**src/rtl/pipe_hazard_ctrl.sv**
```systemverilog
`default_nettype none
// +------------------------------------------------------------------------+
// | pipe_hazard_ctrl                                                       |
// | Load-use stall, branch/jump flush and operand-forwarding control for a |
// | five-stage pipeline, with saturating stall and flush event counters.   |
// | Revision: 1.0                                                          |
// +------------------------------------------------------------------------+
module pipe_hazard_ctrl #(
  parameter int CNT_W = 16
) (
  input  logic             Clk,
  input  logic             Reset,
  input  logic [4:0]       D_Rs,
  input  logic [4:0]       D_Rt,
  input  logic             D_UseRs,
  input  logic             D_UseRt,
  input  logic [4:0]       E_Rs,
  input  logic [4:0]       E_Rt,
  input  logic [4:0]       E_Rw,
  input  logic             E_RegWr,
  input  logic             E_MemtoReg,
  input  logic [4:0]       M_Rw,
  input  logic             M_RegWr,
  input  logic             M_MemtoReg,
  input  logic             M_PCSrc,
  input  logic [4:0]       W_Rw,
  input  logic             W_RegWr,
  output logic             PC_WE,
  output logic             IFID_WE,
  output logic             IFID_Flush,
  output logic             IDEX_Flush,
  output logic             EXMEM_Flush,
  output logic [1:0]       ForwardA,
  output logic [1:0]       ForwardB,
  output logic             FwdDA,
  output logic             FwdDB,
  output logic             D_Valid,
  output logic             E_Valid,
  output logic             M_Valid,
  output logic             W_Valid,
  output logic [CNT_W-1:0] StallCnt,
  output logic [CNT_W-1:0] FlushCnt
);

  typedef enum logic [0:0] {
    RUN     = 1'b0,
    LDSTALL = 1'b1
  } state_t;

  localparam logic [CNT_W-1:0] C_CNT_MAX = {CNT_W{1'b1}};
  localparam logic [CNT_W-1:0] C_CNT_ONE = {{(CNT_W-1){1'b0}}, 1'b1};

  state_t           state_q, state_d;
  logic             d_valid_q, d_valid_d;
  logic             e_valid_q, e_valid_d;
  logic             m_valid_q, m_valid_d;
  logic             w_valid_q, w_valid_d;
  logic [CNT_W-1:0] stall_cnt_q, stall_cnt_d;
  logic [CNT_W-1:0] flush_cnt_q, flush_cnt_d;

  logic redir;
  logic ld_use;
  logic stall;
  logic m_fwd_ok;
  logic w_fwd_ok;

  assign redir  = m_valid_q & M_PCSrc;
  assign ld_use = ~redir & d_valid_q & e_valid_q & E_RegWr & E_MemtoReg &
                  (E_Rw != 5'd0) &
                  ((D_UseRs & (D_Rs == E_Rw)) | (D_UseRt & (D_Rt == E_Rw)));
  // The bubble inserted by a stall must not re-trigger the same hazard.
  assign stall  = ld_use & (state_q == RUN);

  // A load still in Mem has no data yet, so only ALU results forward from Mem.
  assign m_fwd_ok = m_valid_q & M_RegWr & ~M_MemtoReg & (M_Rw != 5'd0);
  assign w_fwd_ok = w_valid_q & W_RegWr & (W_Rw != 5'd0);

  always_comb begin
    PC_WE       = 1'b1;
    IFID_WE     = 1'b1;
    IFID_Flush  = 1'b0;
    IDEX_Flush  = 1'b0;
    EXMEM_Flush = 1'b0;
    if (Reset) begin
      PC_WE       = 1'b0;
      IFID_WE     = 1'b0;
      IFID_Flush  = 1'b1;
      IDEX_Flush  = 1'b1;
      EXMEM_Flush = 1'b1;
    end else if (redir) begin
      IFID_Flush  = 1'b1;
      IDEX_Flush  = 1'b1;
      EXMEM_Flush = 1'b1;
    end else if (stall) begin
      PC_WE      = 1'b0;
      IFID_WE    = 1'b0;
      IDEX_Flush = 1'b1;
    end
  end

  always_comb begin
    ForwardA = 2'b00;
    ForwardB = 2'b00;
    FwdDA    = 1'b0;
    FwdDB    = 1'b0;
    if (!Reset) begin
      if (m_fwd_ok && (M_Rw == E_Rs))      ForwardA = 2'b01;
      else if (w_fwd_ok && (W_Rw == E_Rs)) ForwardA = 2'b10;
      if (m_fwd_ok && (M_Rw == E_Rt))      ForwardB = 2'b01;
      else if (w_fwd_ok && (W_Rw == E_Rt)) ForwardB = 2'b10;
      FwdDA = w_fwd_ok & (W_Rw == D_Rs);
      FwdDB = w_fwd_ok & (W_Rw == D_Rt);
    end
  end

  always_comb begin
    state_d     = RUN;
    d_valid_d   = redir ? 1'b0 : (stall ? d_valid_q : 1'b1);
    e_valid_d   = (redir | stall) ? 1'b0 : d_valid_q;
    m_valid_d   = redir ? 1'b0 : e_valid_q;
    w_valid_d   = m_valid_q;
    stall_cnt_d = stall_cnt_q;
    flush_cnt_d = flush_cnt_q;
    if (state_q == RUN && stall) state_d = LDSTALL;
    if (stall && stall_cnt_q != C_CNT_MAX) stall_cnt_d = stall_cnt_q + C_CNT_ONE;
    if (redir && flush_cnt_q != C_CNT_MAX) flush_cnt_d = flush_cnt_q + C_CNT_ONE;
  end

  always_ff @(posedge Clk or posedge Reset) begin
    if (Reset) begin
      state_q     <= RUN;
      d_valid_q   <= 1'b0;
      e_valid_q   <= 1'b0;
      m_valid_q   <= 1'b0;
      w_valid_q   <= 1'b0;
      stall_cnt_q <= '0;
      flush_cnt_q <= '0;
    end else begin
      state_q     <= state_d;
      d_valid_q   <= d_valid_d;
      e_valid_q   <= e_valid_d;
      m_valid_q   <= m_valid_d;
      w_valid_q   <= w_valid_d;
      stall_cnt_q <= stall_cnt_d;
      flush_cnt_q <= flush_cnt_d;
    end
  end

  assign D_Valid  = d_valid_q;
  assign E_Valid  = e_valid_q;
  assign M_Valid  = m_valid_q;
  assign W_Valid  = w_valid_q;
  assign StallCnt = stall_cnt_q;
  assign FlushCnt = flush_cnt_q;

endmodule
`default_nettype wire

```
**config.mk**
```make
export PLATFORM = asap7
export DESIGN_NAME = pipe_hazard_ctrl
export DESIGN_NICKNAME = d
export VERILOG_FILES = /design/src/rtl/pipe_hazard_ctrl.sv
export SDC_FILE = /design/constraint.sdc
export NUM_CORES = 1
export LEC_CHECK = 0
export BUFFER_PORTS_ARGS = -buffer_cell BUFx2_ASAP7_75t_R
export CAP_MARGIN = 40
export CORE_UTILIZATION = 40
export CORNER = TC
export DETAILED_ROUTE_END_ITERATION = 10
export PLACE_DENSITY_LB_ADDON = 0.08
export SLEW_MARGIN = 0
export SYNTH_ARGS = -nofsm -noshare
export SYNTH_HDL_FRONTEND = slang
export SYNTH_SLANG_ARGS = --single-unit
```
**constraint.sdc**
```tcl
# times in ps, capacitances in fF
create_clock -name Clk -period 600 [get_ports Clk]
set_input_delay 150 -clock Clk [delete_from_list [all_inputs] [get_ports Clk]]
set_output_delay 150 -clock Clk [all_outputs]
set_load 0.5 [all_outputs]
```
==> results by group, run 1 <==
GRT
  • First-pass GRT wire length: 1.16 mm
  • M3 Usage GRT: 12.9%
  • Number of global-route vias before repair: 2573
  • Largest net degree at the start of global routing: 38
  • M4 usage: 2.04%
  • Total GRT Usage: about 6.7%
  • M2 Usage GRT: 15.3%
  • Gr busiest metal: M2
  • Grt ovf: 0

STA
  • Finish-stage setup viols: 0
  • Setup ws final: ~110 ps
  • Tcrit/Tclk final: about 81%
  • Final min period: 489 ps
  • Worst-margin pin slew: roughly 110 ps
  • Hold Fails Final Rpt: 0
  • Fin Setup TNS: 0 ps
  • Clock skew: roughly 5.6 ps
  • Relative slew slack: 65.8%
  • Fin. max-slew vios: 0
  • Hold WS: 61.3 ps
  • Achievable Freq: between 2000 and 2500 MHz
  • RSZ-0062 raised after global routing: false

Route
  • # DRC: 0
  • Via density per instance: 5.86
  • DR WL/cell: 1.60 um
  • Total Routed Length: a little over 700 um
  • Starting DRT DRC Count: 52
  • Drt pass-1 iters: 3
  • DRT antenna net count: 0
  • DR vias: about 2600

Die
  • Core region area: ~86 um^2
  • IO Pins: 92
  • Die area: 130 um^2
  • Chip width: 11.4 um
  • Initial Utilization: between 40% and 50%
  • Die Y: 11.4 um
  • Row count: 34

Logic synthesis
  • Cell Area, Synth: 35.5 um^2
  • Post-synthesis cell count: between 200 and 250
  • Largest family of logic cells by synthesized area: XOR/XNOR gates
  • Largest area contributor in the netlist: DFFASRHQNx1
  • Area share of fa/ha/maj cells after synthesis: 0%
  • Syn. warnings: 1
  • Synth unique cells: 24
  • Cell with the most instances after synthesis: XNOR2x2
  • Ys async rst share: 100%
  • Sequential fraction of the synthesis area: 39.6%
  • Avg Synthesized Cell Area: 0.145 um^2
  • XOR/XNOR Fraction of Synth Area: a little over a quarter
  • Top_reg_cell synth: DFFASRHQNx1
  • Top cell type's share of synthesized area: 39.6%
  • Top cells by area, synth: DFFASRHQNx1, XNOR2x2, INVx1
  • Simple-gate share of the synthesized area: 21.3%
  • Compound-gate portion of the synthesized area: 6.25%
  • Post-synth top cells: XNOR2x2, INVx1, DFFASRHQNx1, AND4x1
  • Yosys reg bits: 37

Finish
  • Area grow syn2layout: 30.5%
  • Layout Nets: 421
  • Post-Layout Cell Count: 445
  • Share of post-route cells with drive strength above 1: between 40 and 50%
  • ANT cells: 0
  • Fin util: ~54%

Place
  • Placed cells: approximately 440
  • Pre-CTS setup slack: roughly 110 ps
  • DP Wirelength: approximately 580 um
  • RD Place Congestion: around 0.54
  • Port bufs: a little over 90

CTS
  • Reg clk slew, reported paths: 34 ps
  • Resized Gates After CTS: 0
  • Hold-fix buffers at CTS: 0
  • CTS tree: done
  • Clk Latency, worst-skew pair: 53 ps
  • CTS root buf: BUFx2
  • H-tree depth: 2
  • Postcts setup bufs: 0
  • CTS Sinks: 37
  • Max clock buf depth: 2
  • CTS Buf Count: 5

Job
  • Max cap viols: 0

Worst setup path
  • Crit Path Category: primary input to primary output
  • Crit. End Element: primary output
  • CP arrival: between 300 and 400 ps
  • Crit-path max FO: 6
  • Data required time at the worst endpoint: 450 ps
  • Crit path launch type: primary input

Power and ir drop
  • PwrDens: 4300 nW/um^2
  • Leak Pwr: between 30 and 40 nW
  • Peak VDD IR: 1.20 mV

Min path
  • Hold Crit Class: flip-flop to flip-flop

Status
  • Outcome: completed
-- placed cells by master, fill, tap and decap left out --
cell type / Yosys / final
OR3x2: 1 / 1
NOR2x1: 12 / 12
OA211x2: 2 / 2
OR2x2: 3 / 3
AND2x2: 8 / 8
XNOR2x1: 1 / 1
OR4x1: 12 / 12
INVx6: 0 / 1
AO21x1: 2 / 2
NAND2x1: 3 / 3
TIEHIx1: 1 / 37
OA21x2: 4 / 4
INVx1: 44 / 44
AND3x1: 8 / 8
OR3x1: 12 / 12
OAI21x1: 5 / 5
BUFx3: 1 / 1
BUFx8: 0 / 2
INVx2: 1 / 1
DFFASRHQNx1: 37 / 37
OR5x1: 5 / 5
AND4x1: 16 / 16
XNOR2x2: 47 / 47
AOI21x1: 7 / 7
BUFx2: 3 / 96
XOR2x2: 10 / 10
-- area by class of cell --
type                            count  area (um^2)
Fill cell                         504         39.5
Tap cell                           68         1.98
Clock inverter                      1        0.117
Tie cell                           37         1.62
Multi-Input combinational cell    158         19.1
Timing Repair Buffer               92         6.72
Inverter                           45         1.98
Sequential cell                    37         14.0
Clock buffer                        7        0.714
-- layer usage --
layer | routed length (um) | share of wire, %
M7 | 0 | 0
M6 | 0 | 0
M5 | 38 | 5.3
M4 | 46 | 6.4
M3 | 332 | 46
M2 | 296 | 41
-- path summary, 6_finish.rpt --
path | to | from | slack, ps | depth (start not counted)
max | IDEX_Flush | E_Rw[0] | 111 | 7
min | StallCnt[15] | StallCnt[14] | 61 | 1
max reg2reg | FlushCnt[13] | FlushCnt[3] | 229 | 6
min reg2reg | StallCnt[15] | StallCnt[14] | 61 | 1
max in group asynchronous | StallCnt[0] | Reset | 420 | 3
min in group asynchronous | StallCnt[5] | Reset | 146 | 3
-- power by group --
part	switching, mW	total, mW	internal, mW
Clock	0.0253	0.0461	0.0208
Sequential	0.0110	0.0846	0.0736
Combinational	0.0291	0.0681	0.0390
Total	0.0654	0.199	0.133
-- flip-flops by register name (all words and copies together), names as in the netlist --
name      flops
D_Valid       1
M_Valid       1
FlushCnt     16
StallCnt     16
state_q       1
E_Valid       1
W_Valid       1
-- worst max-delay path, cell delays in order --
cell     delay (ps)
BUFx2            19
XNOR2x2          35
OA211x2          36
AND4x1           19
OA21x2           34
OR2x2            26
BUFx2            18
-- logic make-up after synthesis --
family | count (synthesis)
and+or+nand+nor | 80
AOI/OAI and AO/OA | 20
xor gates and xnor gates | 58
buffers and inverters | 49
DFF | 37
other | 1
-- metrics by stage --
stage               cell area, um^2  power, mW
floorplan                      37.0      0.131
detailed placement             45.4      0.155
global route                   46.3      0.206
global placement               45.4      0.155
finish                         46.3      0.199
CTS                            46.3      0.201
No activity file was read; power rests on OpenSTA's default activity.
==> run 2, diff against run 1 <==
--- a/config.mk
+++ b/config.mk
@@ -5,6 +5,7 @@
 export SDC_FILE = /design/constraint.sdc
 export NUM_CORES = 1
 export LEC_CHECK = 0
+export ABC_AREA = 1
 export BUFFER_PORTS_ARGS = -buffer_cell BUFx2_ASAP7_75t_R
 export CAP_MARGIN = 40
 export CORE_UTILIZATION = 40
==> constraint.sdc (replaced) <==
# times in ps, capacitances in fF
create_clock -name Clk -period 410 [get_ports Clk]
set_input_delay 102.5 -clock Clk [delete_from_list [all_inputs] [get_ports Clk]]
set_output_delay 102.5 -clock Clk [all_outputs]
set_load 0.5 [all_outputs]
==> run 2 against run 1 <==
- critical path depth is 1 higher
- flip-flop and latch count stayed put
- final area is 24% higher
- synthesized cell count is 42% higher
- first-iteration DRC count is 56% lower
- sequential share of layout area is 5.9 points lower
- via count is 25% higher
- utilization is 3.2 points lower
- highest routed layer unchanged
==> results by group, run 2 <==
Finish
  • Most common cell after layout, fill and taps aside: BUFx2
  • Share of post-route cells with drive strength above 1: 39.5% (-7.2 points)
  • Layout Nets: 523 (+24%)
  • Area grow syn2layout: 23.3%
  • Fin util: 50.7% (-3.2 points)
  • Post-Layout Cell Count: 557 (+25%)
  • Most frequent cells in the layout: BUFx2, INVx1, DFFASRHQNx1, TIEHIx1, OAI21x1
  • ANT cells: 0 (unchanged)

Die
  • Initial Utilization: 41.1% (-0.22 points)
  • Core region area: 113 um^2 (+32%)
  • Chip width: 12.8 um (+12%)
  • Die area: 163 um^2 (+25%)
  • IO Pins: 92 (unchanged)
  • Row count: 39 (+15%)
  • Die Y: 12.8 um (+12%)

Worst setup path
  • CP Cell Sequence: INVx3 -> AND2x4 -> NOR2x2 -> NAND3x1 -> AOI21x1 -> NOR2x2 -> NAND2x1 -> BUFx2
  • Crit path launch type: flip-flop
  • Worst path max stage delay: 71 ps (+35 ps)
  • Cells on worst reg2reg path: 7 (+1)
  • Data required time at the worst endpoint: 308 ps (-143 ps)
  • Crit Path Category: flip-flop to primary output
  • Crit. End Element: primary output
  • FF-to-FF setup slack: 94 ps (-134 ps)
  • Crit-path max FO: 4 (-2)
  • Most used cell, CP: NOR2x2
  • CP arrival: 275 ps (-64 ps)
  • Critical path's slowest cell: DFFASRHQNx1

STA
  • Setup ws final: 33.0 ps (-78.1 ps)
  • Achievable Freq: 2650 MHz
  • Fin Setup TNS: 0 ps (unchanged)
  • RSZ-0062 raised after global routing: false
  • Worst-margin pin slew: 106 ps (-3.67 ps)
  • Final min period: 377 ps
  • Relative slew slack: 67.0% (+1.1 points)
  • Finish-stage setup viols: 0 (unchanged)
  • Clock skew: 3.83 ps (-1.76 ps)
  • Tcrit/Tclk final: 92.0%
  • Hold Fails Final Rpt: 0 (unchanged)
  • Fin. max-slew vios: 0 (unchanged)

Place
  • Placed cells: 549 (+26%)
  • Pre-CTS setup slack: 35.7 ps (-77.2 ps)
  • DP Wirelength: 761 um (+32%)
  • RD Place Congestion: 0.514 (-5.1%)
  • Port bufs: 91 (unchanged)

Power and ir drop
  • Clock Power Share: 22.5% (-0.7 points)
  • Leak Pwr: 43.6 nW (+22%)
  • Internal power: 196 uW (+47%)
  • Peak VDD IR: 1.95 mV (+63%)
  • NetSw: 129 uW (+98%)
  • Reg power frac: 35.2% (-7.4 points)
  • Comb pwr share: 42.3% (+8.0 points)
  • Switch share: 39.8% (+6.9 points)
  • Design Power: 325 uW (+64%)
  • PwrDens: 5670 nW/um^2 (+32%)

CTS
  • CTS root buf: BUFx4
  • Clk Latency, worst-skew pair: 57 ps (+3 ps)
  • Resized Gates After CTS: 0 (unchanged)
  • CTS tree: done
  • Postcts setup bufs: 0 (unchanged)
  • Reg clk slew, reported paths: 23 ps (-12 ps)
  • Hold-fix buffers at CTS: 0 (unchanged)
  • CTS Buf Count: 5 (unchanged)
  • Max clock buf depth: 2 (unchanged)
  • CTS Sinks: 37 (unchanged)
  • H-tree depth: 2 (unchanged)

GRT
  • Gr busiest metal: M2
  • M2 Usage GRT: 16.9% (+1.5 points)
  • Total GRT Usage: 7.16% (+0.46 points)
  • M4 usage: 2.31% (+0.26 points)
  • Grt ovf: 0 (unchanged)
  • Largest net degree at the start of global routing: 30 (-21%)
  • Number of global-route vias before repair: 3214 (+25%)
  • First-pass GRT wire length: 1.53 mm (+32%)
  • M3 Usage GRT: 13.7% (+0.77 points)

Logic synthesis
  • Top cells by area, synth: DFFASRHQNx1, XOR2x2, OAI21x1
  • Largest area contributor in the netlist: DFFASRHQNx1
  • Cell Area, Synth: 46.5 um^2 (+31%)
  • Yosys reg bits: 37 (unchanged)
  • Cell with the most instances after synthesis: INVx1
  • Top_reg_cell synth: DFFASRHQNx1
  • Synth unique cells: 34 (+42%)
  • Top cell type's share of synthesized area: 30.1% (-9.4 points)
  • Ys async rst share: 100% (unchanged)
  • Post-synth top cells: INVx1, DFFASRHQNx1, OAI21x1, NOR2x1, NAND2x1
  • Syn. warnings: 1 (unchanged)
  • Sequential fraction of the synthesis area: 30.1% (-9.4 points)
  • Avg Synthesized Cell Area: 0.134 um^2 (-7.3%)
  • Post-synthesis cell count: 347 (+42%)

Job
  • Max cap viols: 0 (unchanged)

Route
  • Drt pass-1 iters: 2 (-1)
  • DR vias: 3259 (+25%)
  • Via density per instance: 5.85 (-0.20%)
  • # DRC: 0 (unchanged)
  • Starting DRT DRC Count: 23 (-56%)
  • Total Routed Length: 934 um (+31%)
  • DRT antenna net count: 0 (unchanged)
  • DR WL/cell: 1.68 um (+4.5%)

Min path
  • Hold Path Depth: 1 (unchanged)
  • Hold Crit Class: flip-flop to flip-flop

Status
  • Outcome: completed
==> run 2: cell count changes after synthesis, sizes merged, moves of 6 or more <==
cell / before / now
INV: 45 / 63
AND4: 16 / 3
OAI21: 5 / 36
XNOR2: 48 / 21
NOR2: 12 / 40
XOR2: 10 / 28
NAND3: 0 / 9
AO21: 2 / 9
NAND2: 3 / 40
AOI21: 7 / 15
OR3: 13 / 7
AND3: 8 / 14
OR4: 12 / 1
==> run 2: worst paths after layout <==
path / from / end
worst min-delay path: FlushCnt[11] / FlushCnt[11]
worst max-delay path: M_Valid / IDEX_Flush
max in group asynchronous: Reset / FlushCnt[12]
worst max register to register: FlushCnt[0] / FlushCnt[0]
worst min register to register: FlushCnt[11] / FlushCnt[11]
min in group asynchronous: Reset / FlushCnt[4]
==> run 2: layout make-up <==
cell class                      instances  area (um^2)
Timing Repair Buffer                   95         6.98
Inverter                               63         2.96
Clock inverter                          2        0.146
Sequential cell                        37         14.0
Fill cell                             674         55.8
Clock buffer                            6        0.714
Tie cell                               37         1.62
Tap cell                               78         2.27
Multi-Input combinational cell        239         28.6
==> run 2: critical path: cells and delay by family, from the launching register on <==
family	cells	cell delay, ps
simple gates	5	89
buf+inv	2	37
flops	1	71
compound gates	1	19
==> run 2: power by group through the flow <==
stage	sequential (mW)	clock [mW]	combinational (mW)
3_5_place_dp	0.118	0	0.139
2_1_floorplan	0.114	0	0.107
4_1_cts	0.115	0.0751	0.139
6_report	0.115	0.0733	0.137
5_1_grt	0.116	0.0786	0.146
3_3_place_gp	0.117	0	0.138
==> run 2: through the flow <==
| step | hold WS [ps] | cell area (um^2) |
|---|---|---|
| after detailed placement | 59.4 | 56.5 |
| after floorplan | 56.1 | 48.1 |
| after global routing | 62.5 | 57.4 |
| after CTS | 58.8 | 57.4 |
| final | 58.9 | 57.4 |
| after global placement | 58.7 | 56.5 |
==> run 2: cells by family after synthesis <==
family / share of synthesized area, %
buffers and inverters: 8.21
and+or+nand+nor: 29.1
DFF: 30.1
AOI/OAI and AO/OA: 15.6
other: 0.0940
xor gates and xnor gates: 16.9
==> run 2: layer usage <==
layer  vias to the layer above  part of all wire, %  wire (um)
M5                           0                  4.4         41
M3                         138                   46        434
M6                           0                    0          0
M1                        1302                    -          -
M4                          50                  7.7         72
M7                           -                    0          0
M2                        1769                   41        384
==> run 3, diff against run 2 <==
--- a/config.mk
+++ b/config.mk
@@ -6,11 +6,12 @@
 export NUM_CORES = 1
 export LEC_CHECK = 0
 export ABC_AREA = 1
-export BUFFER_PORTS_ARGS = -buffer_cell BUFx2_ASAP7_75t_R
+export BUFFER_PORTS_ARGS = -buffer_cell BUFx4_ASAP7_75t_R
 export CAP_MARGIN = 40
 export CORE_UTILIZATION = 40
 export CORNER = TC
 export DETAILED_ROUTE_END_ITERATION = 10
+export MAX_ROUTING_LAYER = M5
 export PLACE_DENSITY_LB_ADDON = 0.08
 export SLEW_MARGIN = 0
 export SYNTH_ARGS = -nofsm -noshare
==> run 3 against run 2 <==
- critical path depth stayed put
- flip-flop and latch count did not move
- largest cell class unchanged
- final cell count did not move
- total power is 7.3% higher
- via count is 0.61% higher
- global-route usage rose by 2.1 points
- register-to-register slack about the same
==> results by group, run 3 (synthesized netlist as in run 2, its figures left out) <==
Die
  • IO Pins: 92 (unchanged)
  • Row count: 39 (unchanged)
  • Die Y: 12.8 um (unchanged)
  • Die area: 163 um^2 (unchanged)
  • Chip width: 12.8 um (unchanged)
  • Core region area: 113 um^2 (unchanged)
  • Initial Utilization: 41.1% (unchanged)

Status
  • Outcome: completed

Finish
  • Most common cell after layout, fill and taps aside: BUFx4
  • Area grow syn2layout: 29.4%
  • ANT cells: 0 (unchanged)
  • Area occupied by multi-input gates: 28.6 um^2 (unchanged)
  • Register Area: 14.0 um^2 (unchanged)
  • # fillers: 635 (-5.8%)
  • Share of post-route cells with drive strength above 1: 39.5% (unchanged)
  • Layout Nets: 523 (unchanged)
  • Most frequent cells in the layout: BUFx4, INVx1, DFFASRHQNx1, TIEHIx1, OAI21x1

Worst setup path
  • Crit path launch type: flip-flop
  • Crit. End Element: primary output
  • R2r endpoint: FlushCnt[0]
  • Cells on worst reg2reg path: 7 (unchanged)
  • CP arrival: 284 ps (+10 ps)
  • Crit Reg-Reg Startpoint: FlushCnt[0]
  • FF-to-FF setup slack: 93 ps (about the same)
  • Crit path to: IDEX_Flush
  • Crit Path Category: flip-flop to primary output
  • Crit-path max FO: 4 (unchanged)
  • Data required time at the worst endpoint: 308 ps (about the same)
  • Worst setup path start: M_Valid

STA
  • Tcrit/Tclk final: 94.3% (+2.4 points)
  • Final min period: 387 ps (+9.74 ps)
  • Finish-stage setup viols: 0 (unchanged)
  • Worst-margin pin slew: 120 ps (+14.2 ps)
  • Hold WS: 57.3 ps (-1.56 ps)
  • Achievable Freq: 2590 MHz (-2.5%)
  • Fin Setup TNS: 0 ps (unchanged)
  • Clock skew: 3.77 ps (-0.0613 ps)
  • Fin. max-slew vios: 0 (unchanged)
  • Hold Fails Final Rpt: 0 (unchanged)
  • RSZ-0062 raised after global routing: false
  • Relative slew slack: 62.5% (-4.4 points)

CTS
  • CTS Sinks: 37 (unchanged)
  • CTS root buf: BUFx4
  • Reg clk slew, reported paths: 24 ps (+2 ps)
  • H-tree depth: 2 (unchanged)
  • Postcts setup bufs: 0 (unchanged)
  • Clk Latency, worst-skew pair: 57 ps (about the same)
  • CTS tree: done
  • CTS Buf Count: 5 (unchanged)
  • Hold-fix buffers at CTS: 0 (unchanged)
  • Resized Gates After CTS: 0 (unchanged)
  • Max clock buf depth: 2 (unchanged)

Power and ir drop
  • PwrDens: 5790 nW/um^2 (+2.2%)
  • Peak VDD IR: 1.84 mV (-5.5%)
  • Reg power frac: 32.9% (-2.3 points)
  • Switch share: 37.2% (-2.6 points)
  • Internal power: 219 uW (+12%)
  • Leak Pwr: 50.3 nW (+15%)
  • Comb pwr share: 43.5% (+1.2 points)
  • Clock Power Share: 23.6% (+1.1 points)
  • NetSw: 130 uW (+0.27%)

Place
  • DP Wirelength: 762 um (+0.20%)
  • Port bufs: 91 (unchanged)
  • RD Place Congestion: 0.551 (+7.2%)

Route
  • Via density per instance: 5.89 (+0.61%)
  • DRT antenna net count: 0 (unchanged)
  • DR WL/cell: 1.67 um (-0.32%)
  • Drt pass-1 iters: 3 (+1)
  • DR vias: 3279 (+0.61%)
  • Starting DRT DRC Count: 34 (+48%)
  • # DRC: 0 (unchanged)
  • Total Routed Length: 931 um (-0.32%)

GRT
  • Number of global-route vias before repair: 3223 (+0.28%)
  • First-pass GRT wire length: 1.52 mm (-0.46%)
  • Total GRT Usage: 9.25% (+2.1 points)
  • Largest net degree at the start of global routing: 38 (+27%)
  • Grt ovf: 0 (unchanged)

Job
  • Max cap viols: 0 (unchanged)

Min path
  • Hold Crit Class: flip-flop to flip-flop
## run 3: cell types whose count changed in the layout (fill, tap and decap cells not counted), sizes merged
cell  change
INV       -1
BUF       +1
## run 3: metrics by stage
| step | area (um^2) | total power, mW | worst slack (ps) | utilization (%) | std cells |
|---|---|---|---|---|---|
| 6_report | 60.2 | 0.349 | 23.2 | 53.2 | 557 |
| 5_1_grt | 60.2 | 0.363 | 7.13 | 53.2 | 557 |
| 4_1_cts | 60.2 | 0.353 | 18.2 | 53.2 | 557 |
| 3_5_place_dp | 59.2 | 0.271 | 25.9 | 52.3 | 549 |
| 3_3_place_gp | 59.2 | 0.270 | 28.7 | 52.3 | 549 |
| 2_1_floorplan | 48.1 | 0.220 | 54.3 | - | 383 |
## run 3: routing by layer
| layer | wire length [um] | track usage, % | vias to the layer above |
|---|---|---|---|
| M5 | 39 | 2.18 | 0 |
| M1 | - | - | 1301 |
| M6 | 0 | - | 0 |
| M4 | 62 | 2.02 | 52 |
| M7 | 0 | - | - |
| M3 | 445 | 13.9 | 156 |
| M2 | 383 | 16.6 | 1770 |
## run 3: worst min-delay path by stage
stage / from / to / slack [ps] / cells past startpoint
6_report: FlushCnt[11] / FlushCnt[11] / 57 / 1
3_5_place_dp: FlushCnt[11] / FlushCnt[11] / 58 / 1
4_1_cts: FlushCnt[11] / FlushCnt[11] / 58 / 1
5_1_grt: FlushCnt[11] / FlushCnt[11] / 60 / 1
2_1_floorplan: FlushCnt[11] / FlushCnt[11] / 56 / 1
3_3_place_gp: FlushCnt[11] / FlushCnt[11] / 59 / 1
## run 3: critical path, stage by stage (launching register included)
cell and delay [ps]:
DFFASRHQNx1 74, INVx3 17, AND2x4 26, NOR2x2 15
NAND3x1 23, AOI21x1 19, NOR2x2 15, NAND2x1 10
BUFx4 27
## run 3: cell type report
type | count | area share [%]
multi-input combinational | 239 | 47.6
sequential | 37 | 23.3
timing repair buffer | 95 | 16.1
inverter | 63 | 4.91
tap | 78 | 3.78
tie | 37 | 2.69
clock buffer | 7 | 1.53
clock inverter | 1 | 0.145
## run 3: power by group through the flow
stage	logic, mW	registers (mW)	clock network [mW]
after floorplan	0.107	0.114	0
after global placement	0.153	0.117	0
after detailed placement	0.153	0.118	0
after CTS	0.154	0.115	0.0844
after global routing	0.160	0.116	0.0870
final	0.152	0.115	0.0824
